$ cat src/rtl/id_ex_stage.sv
// rtl/id_ex_stage.sv - ID/EX pipeline register with load-use bubble, WB bypass, flush squash and
// saturating stall/flush counters.
module id_ex_stage #(
  parameter int DATA_W = 32,
  parameter int REG_AW = 5,
  parameter int CNT_W  = 16
) (
  input  logic              clk,
  input  logic              reset,
  input  logic              id_valid,
  input  logic [REG_AW-1:0] id_rs,
  input  logic [REG_AW-1:0] id_rt,
  input  logic [REG_AW-1:0] id_rd,
  input  logic [DATA_W-1:0] id_rdata1,
  input  logic [DATA_W-1:0] id_rdata2,
  input  logic [DATA_W-1:0] id_imm,
  input  logic [3:0]        id_alu_op,
  input  logic              id_reg_write,
  input  logic              id_mem_read,
  input  logic              id_mem_write,
  input  logic [REG_AW-1:0] wb_rd,
  input  logic              wb_write_en,
  input  logic [DATA_W-1:0] wb_write_data,
  input  logic              flush,
  output logic              hazard_stall,
  output logic              ex_valid,
  output logic [REG_AW-1:0] ex_rs,
  output logic [REG_AW-1:0] ex_rt,
  output logic [REG_AW-1:0] ex_rd,
  output logic [DATA_W-1:0] ex_op_a,
  output logic [DATA_W-1:0] ex_op_b,
  output logic [DATA_W-1:0] ex_imm,
  output logic [3:0]        ex_alu_op,
  output logic              ex_reg_write,
  output logic              ex_mem_read,
  output logic              ex_mem_write,
  output logic [CNT_W-1:0]  stall_cnt,
  output logic [CNT_W-1:0]  flush_cnt
);

  localparam logic [CNT_W-1:0] CNT_ONE = CNT_W'(1);
  localparam logic [CNT_W-1:0] CNT_MAX = '1;

  logic              load_use;
  logic              bubble;
  logic [DATA_W-1:0] op_a_sel;
  logic [DATA_W-1:0] op_b_sel;

  // A load in EX whose target feeds the ID instruction cannot be forwarded in time.
  assign load_use = ex_valid && ex_mem_read && (ex_rd != '0) && id_valid &&
                    ((ex_rd == id_rs) || (ex_rd == id_rt));
  assign hazard_stall = load_use && !flush;
  assign bubble       = flush || load_use;

  // The regfile writes on the same edge we capture, so WB data must bypass the read port.
  always_comb begin
    op_a_sel = id_rdata1;
    if (id_rs == '0)
      op_a_sel = '0;
    else if (wb_write_en && (wb_rd == id_rs))
      op_a_sel = wb_write_data;

    op_b_sel = id_rdata2;
    if (id_rt == '0)
      op_b_sel = '0;
    else if (wb_write_en && (wb_rd == id_rt))
      op_b_sel = wb_write_data;
  end

  always_ff @(posedge clk or posedge reset) begin
    if (reset) begin
      ex_valid     <= 1'b0;
      ex_rs        <= '0;
      ex_rt        <= '0;
      ex_rd        <= '0;
      ex_op_a      <= '0;
      ex_op_b      <= '0;
      ex_imm       <= '0;
      ex_alu_op    <= '0;
      ex_reg_write <= 1'b0;
      ex_mem_read  <= 1'b0;
      ex_mem_write <= 1'b0;
    end else if (bubble) begin
      // Datapath fields hold; only the valid/side-effect bits matter for a bubble.
      ex_valid     <= 1'b0;
      ex_reg_write <= 1'b0;
      ex_mem_read  <= 1'b0;
      ex_mem_write <= 1'b0;
    end else begin
      ex_valid     <= id_valid;
      ex_rs        <= id_rs;
      ex_rt        <= id_rt;
      ex_rd        <= id_rd;
      ex_op_a      <= op_a_sel;
      ex_op_b      <= op_b_sel;
      ex_imm       <= id_imm;
      ex_alu_op    <= id_alu_op;
      ex_reg_write <= id_reg_write && id_valid;
      ex_mem_read  <= id_mem_read && id_valid;
      ex_mem_write <= id_mem_write && id_valid;
    end
  end

  always_ff @(posedge clk or posedge reset) begin
    if (reset) begin
      stall_cnt <= '0;
      flush_cnt <= '0;
    end else begin
      if (hazard_stall && (stall_cnt != CNT_MAX))
        stall_cnt <= stall_cnt + CNT_ONE;
      if (flush && (flush_cnt != CNT_MAX))
        flush_cnt <= flush_cnt + CNT_ONE;
    end
  end

endmodule

$ cat config.mk
export PLATFORM = ihp-sg13g2
export DESIGN_NAME = id_ex_stage
export DESIGN_NICKNAME = d
export VERILOG_FILES = /design/src/rtl/id_ex_stage.sv
export SDC_FILE = /design/constraint.sdc
export NUM_CORES = 1
export LEC_CHECK = 0
export ABC_AREA = 0
export ABC_CLOCK_PERIOD_IN_PS = 3300
export CAP_MARGIN = 20
export CORE_MARGIN = 35
export CORE_UTILIZATION = 50
export DETAILED_ROUTE_END_ITERATION = 10
export DONT_BUFFER_PORTS = 1
export PLACE_DENSITY = 0.71
export SLEW_MARGIN = 20
export SYNTH_ARGS = -nofsm -noshare
export SYNTH_HDL_FRONTEND = slang
export SYNTH_SLANG_ARGS = --single-unit
export TNS_END_PERCENT = 50
$ cat constraint.sdc
create_clock -name clk -period 3.3 [get_ports clk]
set_input_delay 0.66 -clock clk [delete_from_list [all_inputs] [get_ports clk]]
set_output_delay 0.66 -clock clk [all_outputs]
set_load 0.01 [all_outputs]
==> key figures, run 1 <==
Status
  • Status: finished with violations
  • Failing checks: max-fanout violations

Global routing
  • Antenna violations before repair: 0
  • First-pass GRT wire length: slightly below 50000 um
  • GR Util All Layers: 0.0846
  • Largest net degree at the start of global routing: 17
  • Grt ovf: 0
  • Vias in the first global route: 5263

Power
  • Worst IR Drop VDD: between 3 and 4 mV
  • PwrDens: 352 mW/mm^2
  • Switching share of power: 0.177
  • Reg power frac: 0.554
  • Power Internal: roughly 4.3 mW
  • Logic pwr share: 0.051
  • Lkg Pwr: a little over 800 nW
  • Clk network pwr share: 0.395
  • Psw: 924 uW

Synth
  • Syn Area/Cell: 20.9 sq um
  • Main flop type after synthesis: dfrbpq_1
  • Post-Syn Instances: approximately 640
  • Synth area leaders: dfrbpq_1 55%, mux2_1 16%, a21oi_1 4.9%, nand2b_1 4.5%, nand2_1 3.9%
  • Syn_nets: 801
  • Seq/Total Area, Yosys: 0.553
  • Synth Cell Area: about 0.013 sq mm
  • Synthesis Warnings: 1
  • Distinct cells, synth: 33
  • Area leader, netlist: dfrbpq_1
  • FF+latch count, synth: 151
  • Synth top area share: 0.553

Die
  • Number of core rows: 42
  • Height of the die: approximately 230 um
  • Die area: between 0.05 and 0.06 sq mm
  • Tap cell count: 0
  • Core Area: about 0.026 sq mm
  • Initial Util: 0.517
  • Die X: approximately 230 um
  • Ports: 312

Clock tree
  • Skew-Pair Late Insertion Delay: 0.36 ns
  • Clock Pin Slew Worst Setup and Hold Paths: around 0.02 ns
  • Post-cts resize count: 0
  • Setup bufs post-CTS: 0
  • Total CTS buffers: 49
  • Num Clock Sinks: between 150 and 200
  • Clock buffer depth: 3
  • Root Driver: buf_8
  • CTS H-tree depth: 5
  • Post-CTS Hold Buffers: 0
  • TritonCTS clock tree: done

Drt
  • Final ANT Viol Nets: 0
  • Initial DRC Count: roughly 240
  • Post-Route WL: 35600 um
  • DR vias: between 5000 and 6000
  • DR WL/cell: 48.8 um
  • Avg Vias per Cell: around 7
  • # DRC: 0
  • DRT Pass-1 Iters: 4

STA
  • Period utilization: 0.659
  • Post-route minimum period: 2.17 ns
  • Worst Tran Pin Value: between 0.4 and 0.5 ns
  • Final worst slack: ~1.1 ns
  • Max-fanout violation count: 1
  • Final TNS setup: 0 ns
  • Worst Skew: about 0.0043 ns
  • Final Hold Fails: 0
  • Hold Slack: around 0.33 ns
  • Max transition margin: 0.806
  • Unrepaired setup endpoints after global routing: no
  • Fmax: around 0.46 GHz
  • Final setup violation count: 0
  • Pins Over Slew Limit: 0

Cells and area
  • Reg area: around 0.0074 sq mm
  • Area Overhead vs Synth: 10.7%
  • Layout Nets: between 800 and 900
  • Layout cell share with drive strength beyond 1: 0.0808
  • Antenna cells: 0
  • Multi-input logic area: between 0.005 and 0.006 sq mm
  • Fillers: around 1300

Min path
  • Hold Path Class: reg -> reg

Worst setup path
  • Crit path DAT: 1.51 ns
  • Critical path endpoint category: output pin
  • Crit start category: flip-flop
  • Highest net fanout along the worst path: 5
  • Setup CP Type: reg -> out
  • Critical Path RT: roughly 2.6 ns

Run
  • Maxcap violations: 0

Placed design
  • Routability congestion estimate: 0.620
  • DP Wirelength: 29900 um
  • # port buffers: 0
  • Dpl ws: 0.835 ns
## power by group through the flow
stage	clock network [mW]	registers, mW	logic, mW
after floorplan	0	2.82	0.243
after global routing	2.17	2.91	0.296
after detailed placement	0	2.91	0.266
after global placement	0	2.91	0.255
after CTS	2.08	2.90	0.268
final	2.06	2.89	0.267
## metrics by stage
| step | cell area [sq um] | total power, mW | util | std cells |
|---|---|---|---|---|
| after floorplan | 13400 | 3.06 | - | 641 |
| after global placement | 13300 | 3.17 | 0.512 | 672 |
| after detailed placement | 13300 | 3.18 | 0.512 | 672 |
| after CTS | 14800 | 5.25 | 0.572 | 730 |
| after global routing | 14800 | 5.37 | 0.572 | 730 |
| final | 14800 | 5.21 | 0.572 | 730 |
## per-layer routing
metal,share of wire,vias up,track usage,routed length (um)
Metal3,0.49,118,0.150,17600
Metal4,0.032,0,0.00453,1130
Metal5,0,-,0,0
Metal1,-,2490,-,-
Metal2,0.48,2467,0.188,16900
## state kept, by name, indices dropped and copies added (netlist names)
| name | count |
|---|---|
| ex_mem_write | 1 |
| ex_reg_write | 1 |
| ex_imm | 32 |
| ex_op_b | 32 |
| ex_rs | 5 |
| ex_rd | 5 |
| ex_mem_read | 1 |
| ex_valid | 1 |
| stall_cnt | 16 |
| ex_rt | 5 |
| ex_alu_op | 4 |
| flush_cnt | 16 |
| ex_op_a | 32 |
## critical path: stages (launching register included)
cell and delay, ns:
dfrbpq_1 0.29, xor2_1 0.13, nor3_2 0.11, a22oi_1 0.18
nor3_1 0.44
## placed cells by master, fill, tap and decap left out, types with 2 or more instances in the layout
cell / netlist / layout
and3_1: 2 / 2
and4_1: 4 / 4
or2_1: 3 / 3
xnor2_1: 20 / 20
nand2_1: 72 / 72
xor2_1: 22 / 22
buf_1: 12 / 70
nand3_1: 10 / 10
nor4_1: 6 / 6
inv_1: 4 / 12
nand2b_1: 66 / 66
nor2_1: 10 / 10
a21oi_1: 72 / 72
mux2_1: 117 / 117
nand3b_1: 2 / 2
dfrbpq_1: 151 / 151
nand4_1: 8 / 8
and2_1: 13 / 13
buf_16: 6 / 16
nor2b_1: 6 / 6
buf_8: 7 / 34
a21o_1: 2 / 2
nor3_2: 2 / 2
## area by class of cell
type | count | area share
sequential | 151 | 0.499
multi-input combinational | 446 | 0.358
clock buffer | 49 | 0.102
timing repair buffer | 71 | 0.0359
clock inverter | 9 | 0.00331
inverter | 4 | 0.00159
## worst paths after layout
path	from	to	slack [ns]	cells after the start
max	ex_rd[3]	hazard_stall	1.13	4
min	stall_cnt[10]	stall_cnt[10]	0.33	1
max reg2reg	ex_rd[2]	ex_op_a[5]	1.17	9
min reg2reg	stall_cnt[10]	stall_cnt[10]	0.33	1
max in group asynchronous	reset	ex_op_b[13]	2.04	4
min in group asynchronous	reset	flush_cnt[12]	0.65	2
## synth_stat cells, types with 10 or more instances
master    count
dfrbpq_1    151
nand2_1      72
xor2_1       22
and2_1       13
nand3_1      10
buf_2        15
buf_1        12
nor2_1       10
mux2_1      117
nand2b_1     66
xnor2_1      20
a21oi_1      72
## kinds of logic after synthesis
kind of cell              count (synthesis)  synth area share
DFF                                     151             0.553
xor gates and xnor gates                 42            0.0455
and+or+nand+nor                         211             0.140
AOI/OAI and AO/OA                        76            0.0522
buffers and inverters                    44            0.0510
muxes                                   117             0.159
(Power assumes the default switching activity.)
==> inputs of run 2 (changes only) <==
Settings changed: ABC_AREA 0 to 1, ABC_CLOCK_PERIOD_IN_PS 3300 to 1860.
Clock period 3.3 ns to 1.86 ns, I/O delays scaled along.
==> key figures, run 2 <==
Clock tree
  • Clock Pin Slew Worst Setup and Hold Paths: 0.03 ns (about the same)
  • Post-CTS Hold Buffers: 0 (unchanged)
  • Num Clock Sinks: 151 (unchanged)
  • Total CTS buffers: 49 (unchanged)
  • Root Driver: buf_8
  • TritonCTS clock tree: done
  • Skew-Pair Late Insertion Delay: 0.38 ns (+0.02 ns)
  • CTS H-tree depth: 5 (unchanged)
  • Clock buffer depth: 3 (unchanged)

Global routing
  • Grt ovf: 0 (unchanged)
  • Largest net degree at the start of global routing: 19 (+2)
  • GR Util All Layers: 0.0914 (+0.00672)
  • Antenna violations before repair: 0 (unchanged)
  • Vias in the first global route: 6247 (+19%)
  • First-pass GRT wire length: 54300 um (+10%)

STA
  • Final TNS setup: 0 ns (unchanged)
  • Max-fanout violation count: 1 (unchanged)
  • Final setup violation count: 0 (unchanged)
  • Pins Over Slew Limit: 0 (unchanged)
  • Worst Tran Pin Value: 0.251 ns (-0.235 ns)
  • Max transition margin: 0.900 (+0.0939)
  • Period utilization: 0.963
  • Post-route minimum period: 1.79 ns
  • Final Hold Fails: 0 (unchanged)
  • Unrepaired setup endpoints after global routing: yes
  • Fmax: 0.558 GHz
  • Worst Skew: 0.0135 ns (+0.00929 ns)

Drt
  • Initial DRC Count: 406 (+67%)
  • Metal2 WL: 19300 um (+14%)
  • Metal4 WL: 1950 um (+73%)
  • Post-Route WL: 39300 um (+10%)
  • DR WL Metal3: 18000 um (+2.5%)
  • DR WL/cell: 41.8 um (-14%)
  • DRT Pass-1 Iters: 4 (unchanged)
  • Top sig layer: Metal4
  • DR vias: 6332 (+25%)
  • # DRC: 0 (unchanged)
  • Final ANT Viol Nets: 0 (unchanged)
  • Avg Vias per Cell: 6.74 (-3.0%)

Worst setup path
  • Internal reg-to-reg setup slack: 0.07 ns (-1.10 ns)
  • Highest net fanout along the worst path: 7 (+2)
  • Setup CP Type: reg -> reg
  • Crit start category: flip-flop
  • Critical Path RT: 2.11 ns (-0.53 ns)
  • Critical path endpoint category: flip-flop
  • Crit path DAT: 2.04 ns (+0.53 ns)

Synth
  • Post-Syn Instances: 785 (+22%)
  • Area leader, netlist: dfrbpq_1
  • Simple-gate share of the synthesized area: 0.143 (+0.00281)
  • Distinct cells, synth: 29 (-12%)
  • Syn_nets: 945 (+18%)
  • Synth top area share: 0.545 (-0.00739)
  • Complex-gate fraction of the synthesized area: 0.166 (+0.113)
  • FF+latch count, synth: 151 (unchanged)
  • Commonest cells in the netlist: 151 x dfrbpq_1, 141 x o21ai_1, 123 x nand2_1, 65 x a21o_1, 58 x inv_1
  • Synth area leaders: dfrbpq_1 55%, o21ai_1 9.4%, nand2_1 6.6%, a21o_1 6.1%, mux2_1 5.2%
  • XOR/XNOR Fraction of Synth Area: 0.0342 (-0.0113)
  • Syn Area/Cell: 17.3 sq um (-17%)
  • Seq/Total Area, Yosys: 0.545 (-0.00739)
  • Multiplexer share of the synthesized area: 0.0522 (-0.106)
  • Synthesis Warnings: 1 (unchanged)
  • Synth Cell Area: 0.0136 sq mm (+1.4%)
  • Main flop type after synthesis: dfrbpq_1
  • Largest family of logic cells by synthesized area: compound AO/OA/AOI/OAI gates
  • Count leader, synth: dfrbpq_1

Die
  • Core Area: 0.0261 sq mm (+0.88%)
  • Initial Util: 0.519 (+0.00242)
  • Height of the die: 235 um (+0.47%)
  • Die area: 0.0551 sq mm (+0.95%)
  • Ports: 312 (unchanged)
  • Tap cell count: 0 (unchanged)
  • Die X: 235 um (+0.47%)
  • Number of core rows: 42 (unchanged)

Power
  • Final Power: 9.20 mW (+77%)
  • Worst IR Drop VDD: 6.22 mV (+66%)
  • PwrDens: 577 mW/mm^2 (+64%)
  • Lkg Pwr: 758 nW (-5.9%)

Min path
  • Hold Path Class: in -> reg

Cells and area
  • Post-Layout Inst Area: 0.0160 sq mm (+7.7%)
  • Commonest non-fill, non-tap cell in the layout: dfrbpq_1
  • Layout cell share with drive strength beyond 1: 0.131 (+0.0502)
  • Antenna cells: 0 (unchanged)
  • Area Overhead vs Synth: 17.6%
  • Commonest cells after routing, fill and taps aside: 148 x dfrbpq_1, 141 x o21ai_1, 121 x nand2_1, 118 x buf_1, 65 x a21o_1
  • Layout Nets: 1092 (+24%)
  • Biggest regs: ex_imm: 32 flops, ex_op_a: 32 flops, ex_op_b: 32 flops
  • Fillers: 1273 (-0.78%)

Status
  • Failing checks: max-fanout violations
  • Status: finished with violations

Placed design
  • Routability congestion estimate: 0.631 (+1.8%)
  • # port buffers: 0 (unchanged)
  • Dpl cell area: 0.0142 sq mm (+7.4%)
  • DP Wirelength: 32800 um (+9.7%)

Run
  • Maxcap violations: 0 (unchanged)
## run 2: cell types whose count changed in the layout (fill, tap and decap cells not counted), moves of 7 or more
| cell | before | now |
|---|---|---|
| mux2_1 | 117 | 39 |
| buf_8 | 34 | 41 |
| nand3_1 | 10 | 37 |
| nand2b_1 | 66 | 1 |
| buf_1 | 70 | 118 |
| a21oi_1 | 72 | 9 |
| and2_1 | 13 | 5 |
| a21o_1 | 2 | 65 |
| inv_1 | 12 | 64 |
| nand2_2 | 1 | 27 |
| o21ai_1 | 1 | 141 |
| buf_4 | 0 | 7 |
| nand2_1 | 72 | 121 |
| buf_2 | 0 | 17 |
## run 2: timing repair
| action | in CTS | in global routing |
|---|---|---|
| endpoints found under the setup margin | 14 | 22 |
| setup buffers | 2 | 13 |
| pin swaps | 2 | 7 |
| resized for setup | 3 | 10 |
## run 2: cell type report
| class | count | area (sq um) | share of cell area |
|---|---|---|---|
| clock inverter | 9 | 49.0 | 0.00307 |
| inverter | 59 | 332 | 0.0208 |
| sequential | 151 | 7400 | 0.464 |
| clock buffer | 49 | 1500 | 0.0943 |
| multi-input combinational | 521 | 5370 | 0.336 |
| timing repair buffer | 150 | 1300 | 0.0815 |
## run 2: kinds of logic after synthesis
| family | count (synthesis) |
|---|---|
| flops | 151 |
| compound gates | 220 |
| mux | 39 |
| xor+xnor | 32 |
| simple gates | 230 |
| buf+inv | 113 |
## run 2: path summary, 6_finish.rpt
check                               end    startpoint  depth (start not counted)
setup / recovery           stall_cnt[1]  stall_cnt[0]                         13
hold / removal             ex_reg_write  id_reg_write                          1
setup reg to reg           stall_cnt[1]  stall_cnt[0]                         13
hold reg to reg             ex_op_b[11]   ex_op_b[11]                          2
max in group asynchronous    ex_op_a[0]         reset                          4
min in group asynchronous   ex_op_b[26]         reset                          2
## run 2: critical path: stages, from the launching register on
cell      delay (ns)
dfrbpq_1        0.19
nand2_2         0.08
nor3_2          0.13
nand4_1         0.17
nor3_2          0.18
nand4_1         0.14
buf_2           0.13
nor3_2          0.11
nand3_1         0.11
buf_1           0.10
nand2_2         0.08
buf_4           0.15
nand2_2         0.06
nand2_2         0.04
## run 2: metal layers
layer / global-route usage / up-vias
Metal3: 0.149 / 248
Metal1: - / 3053
Metal2: 0.219 / 3031
Metal4: 0.00523 / 0
Metal5: 0 / -
## run 2: report_power, final
group / switching (mW) / internal [mW] / total, mW
logic: 0.305 / 0.268 / 0.573
clock network: 1.11 / 2.56 / 3.67
registers: 0.250 / 4.70 / 4.95
total: 1.67 / 7.54 / 9.20
## run 2: stage by stage
step            util  setup WS (ns)  hold slack (ns)  instances
2_1_floorplan      -          0.248            0.293        785
3_3_place_gp   0.544          0.152            0.331        863
3_5_place_dp   0.545        -0.0161            0.336        866
4_1_cts        0.605         0.0168           0.0680        926
5_1_grt        0.610        -0.0395           0.0365        939
6_report       0.610         0.0679           0.0878        939
==> inputs of run 3 (changes only) <==
Settings changed: CELL_PAD_IN_SITES_DETAIL_PLACEMENT from default to 1, CELL_PAD_IN_SITES_GLOBAL_PLACEMENT from default to 1, CORE_UTILIZATION 50 to 43, PLACE_DENSITY 0.71 to default, PLACE_DENSITY_LB_ADDON from default to 0.1.
==> key figures, run 3 (same netlist as run 2, synthesis figures left out) <==
Cells and area
  • Antenna cells: 0 (unchanged)
  • Commonest non-fill, non-tap cell in the layout: dfrbpq_1
  • Layout Nets: 1082 (-0.92%)
  • Commonest cells after routing, fill and taps aside: 148 x dfrbpq_1, 141 x o21ai_1, 121 x nand2_1, 114 x buf_1, 66 x inv_1
  • Layout cell share with drive strength beyond 1: 0.124 (-0.00720)
  • Post-Layout Inst Area: 0.0158 sq mm (-0.99%)
  • Biggest regs: ex_imm: 32 flops, ex_op_a: 32 flops, ex_op_b: 32 flops
  • Fin cells: 929 (-1.1%)
  • Area Overhead vs Synth: 16.4%

Placed design
  • DP Wirelength: 33400 um (+1.7%)
  • Routability congestion estimate: 0.609 (-3.4%)
  • Post-Place Cells: 861 (-0.58%)
  • Dpl cell area: 0.0141 sq mm (-0.71%)
  • # port buffers: 0 (unchanged)

Clock tree
  • Post-CTS Hold Buffers: 0 (unchanged)
  • TritonCTS clock tree: done
  • Root Driver: buf_8
  • Num Clock Sinks: 151 (unchanged)
  • Clock Pin Slew Worst Setup and Hold Paths: 0.02 ns (about the same)
  • Skew-Pair Late Insertion Delay: 0.37 ns (about the same)
  • Total CTS buffers: 49 (unchanged)
  • Clock buffer depth: 3 (unchanged)
  • CTS H-tree depth: 5 (unchanged)

Global routing
  • GR Util All Layers: 0.0831 (-0.00825)
  • First-pass GRT wire length: 55500 um (+2.3%)
  • Largest net degree at the start of global routing: 19 (unchanged)
  • Vias in the first global route: 6391 (+2.3%)
  • Grt ovf: 0 (unchanged)
  • Antenna violations before repair: 0 (unchanged)

Run
  • Maxcap violations: 0 (unchanged)

Worst setup path
  • Highest net fanout along the worst path: 6 (-1)
  • Crit start category: flip-flop
  • CP cell instances: inv_1 > a221oi_1 > nand4_1 > o21ai_1 > nand3_1 > buf_4 > inv_4
  • Max incr delay on CP: 0.23 ns (+0.04 ns)
  • FF-to-FF End: stall_cnt[2]
  • Critical Path RT: 1.49 ns (-0.62 ns)
  • Setup CP Type: reg -> out
  • Worst r2r src: stall_cnt[0]
  • Worst r2r path cells: 13 (unchanged)
  • Internal reg-to-reg setup slack: 0.15 ns (+0.08 ns)
  • Slowest CP cell: dfrbpq_2
  • Critical path endpoint category: output pin
  • Crit path DAT: 1.36 ns (-0.68 ns)

Drt
  • Post-Route WL: 39600 um (+0.76%)
  • # DRC: 0 (unchanged)
  • Final ANT Viol Nets: 0 (unchanged)
  • Avg Vias per Cell: 6.44 (-4.5%)
  • DR vias: 5983 (-5.5%)
  • DRT Pass-1 Iters: 4 (unchanged)
  • DR WL/cell: 42.6 um (+1.8%)
  • Initial DRC Count: 338 (-17%)

Status
  • Failing checks: max-fanout violations
  • Status: finished with violations

Die
  • Core Area: 0.0308 sq mm (+18%)
  • Tap cell count: 0 (unchanged)
  • Height of the die: 248 um (+5.5%)
  • Die X: 248 um (+5.5%)
  • Initial Util: 0.441 (-0.0785)
  • Number of core rows: 46 (+9.5%)
  • Ports: 312 (unchanged)
  • Die area: 0.0613 sq mm (+11%)

STA
  • Worst Tran Pin Value: 0.266 ns (+0.0150 ns)
  • Final Hold Fails: 0 (unchanged)
  • Worst Skew: 0.00554 ns (-0.00801 ns)
  • Fmax: 0.579 GHz (+3.7%)
  • Pins Over Slew Limit: 0 (unchanged)
  • Post-route minimum period: 1.73 ns (-0.0639 ns)
  • Max-fanout violation count: 1 (unchanged)
  • Final setup violation count: 0 (unchanged)
  • Period utilization: 0.929 (-0.0344)
  • Max transition margin: 0.894 (-0.00597)
  • Final TNS setup: 0 ns (unchanged)
  • Hold Slack: 0.0932 ns (+0.00548 ns)

Min path
  • WHS Path Cells: 1 (unchanged)
  • Hold Path Class: in -> reg
  • WHS Endpoint: ex_mem_write
  • Worst hold start: id_mem_write

Power
  • Lkg Pwr: 958 nW (+26%)
  • Worst IR Drop VDD: 10.4 mV (+67%)
  • PwrDens: 582 mW/mm^2 (+0.94%)
  • Final Power: 9.20 mW (about the same)
run 3: changes by cell type in the layout (fill, tap and decap cells not counted), sizes merged:
cell,previous run,this run
buf,199,189
run 3: worst max-delay path, delay by kind of cell (launching register included):
family,cells,cell delay (ns)
AOI/OAI and AO/OA,2,0.28
buffers and inverters,3,0.23
DFF,1,0.23
and+or+nand+nor,2,0.24
run 3: worst max path at each step:
| stage | from | endpoint |
|---|---|---|
| after global routing | stall_cnt[0] | stall_cnt[2] |
| after global placement | id_rs[0] | ex_op_a[11] |
| after floorplan | flush_cnt[0] | flush_cnt[9] |
| after CTS | ex_rd[4] | hazard_stall |
| after detailed placement | flush_cnt[1] | flush_cnt[1] |
| final | ex_rd[3] | hazard_stall |
run 3: report_power, final:
| group | internal (mW) | switching, mW |
|---|---|---|
| logic | 0.260 | 0.303 |
| registers | 4.70 | 0.249 |
| clock network | 2.56 | 1.12 |
run 3: routing by layer:
metal   wire (um)  global-route usage
Metal2      20100               0.196
Metal3      18600               0.141
Metal4        832             0.00139
Metal5          0                   0
run 3: metrics by stage:
stage / worst slack [ns] / utilization
2_1_floorplan: 0.248 / -
3_3_place_gp: 0.128 / 0.459
3_5_place_dp: 0.0680 / 0.459
4_1_cts: 0.0108 / 0.510
5_1_grt: -0.0210 / 0.513
6_report: 0.132 / 0.513
run 3: layout make-up:
| cell class | instances | area (sq um) |
|---|---|---|
| clock buffer | 49 | 1500 |
| clock inverter | 9 | 49.0 |
| fill | 2012 | 15000 |
| inverter | 59 | 332 |
| multi-input combinational | 521 | 5370 |
| sequential | 151 | 7400 |
| timing repair buffer | 140 | 1140 |
run 3: timing repair:
item	in CTS	in global routing
endpoints found under the setup margin	1	27
setup buffers	1	9
resized for setup	3	7
pin swaps	2	3
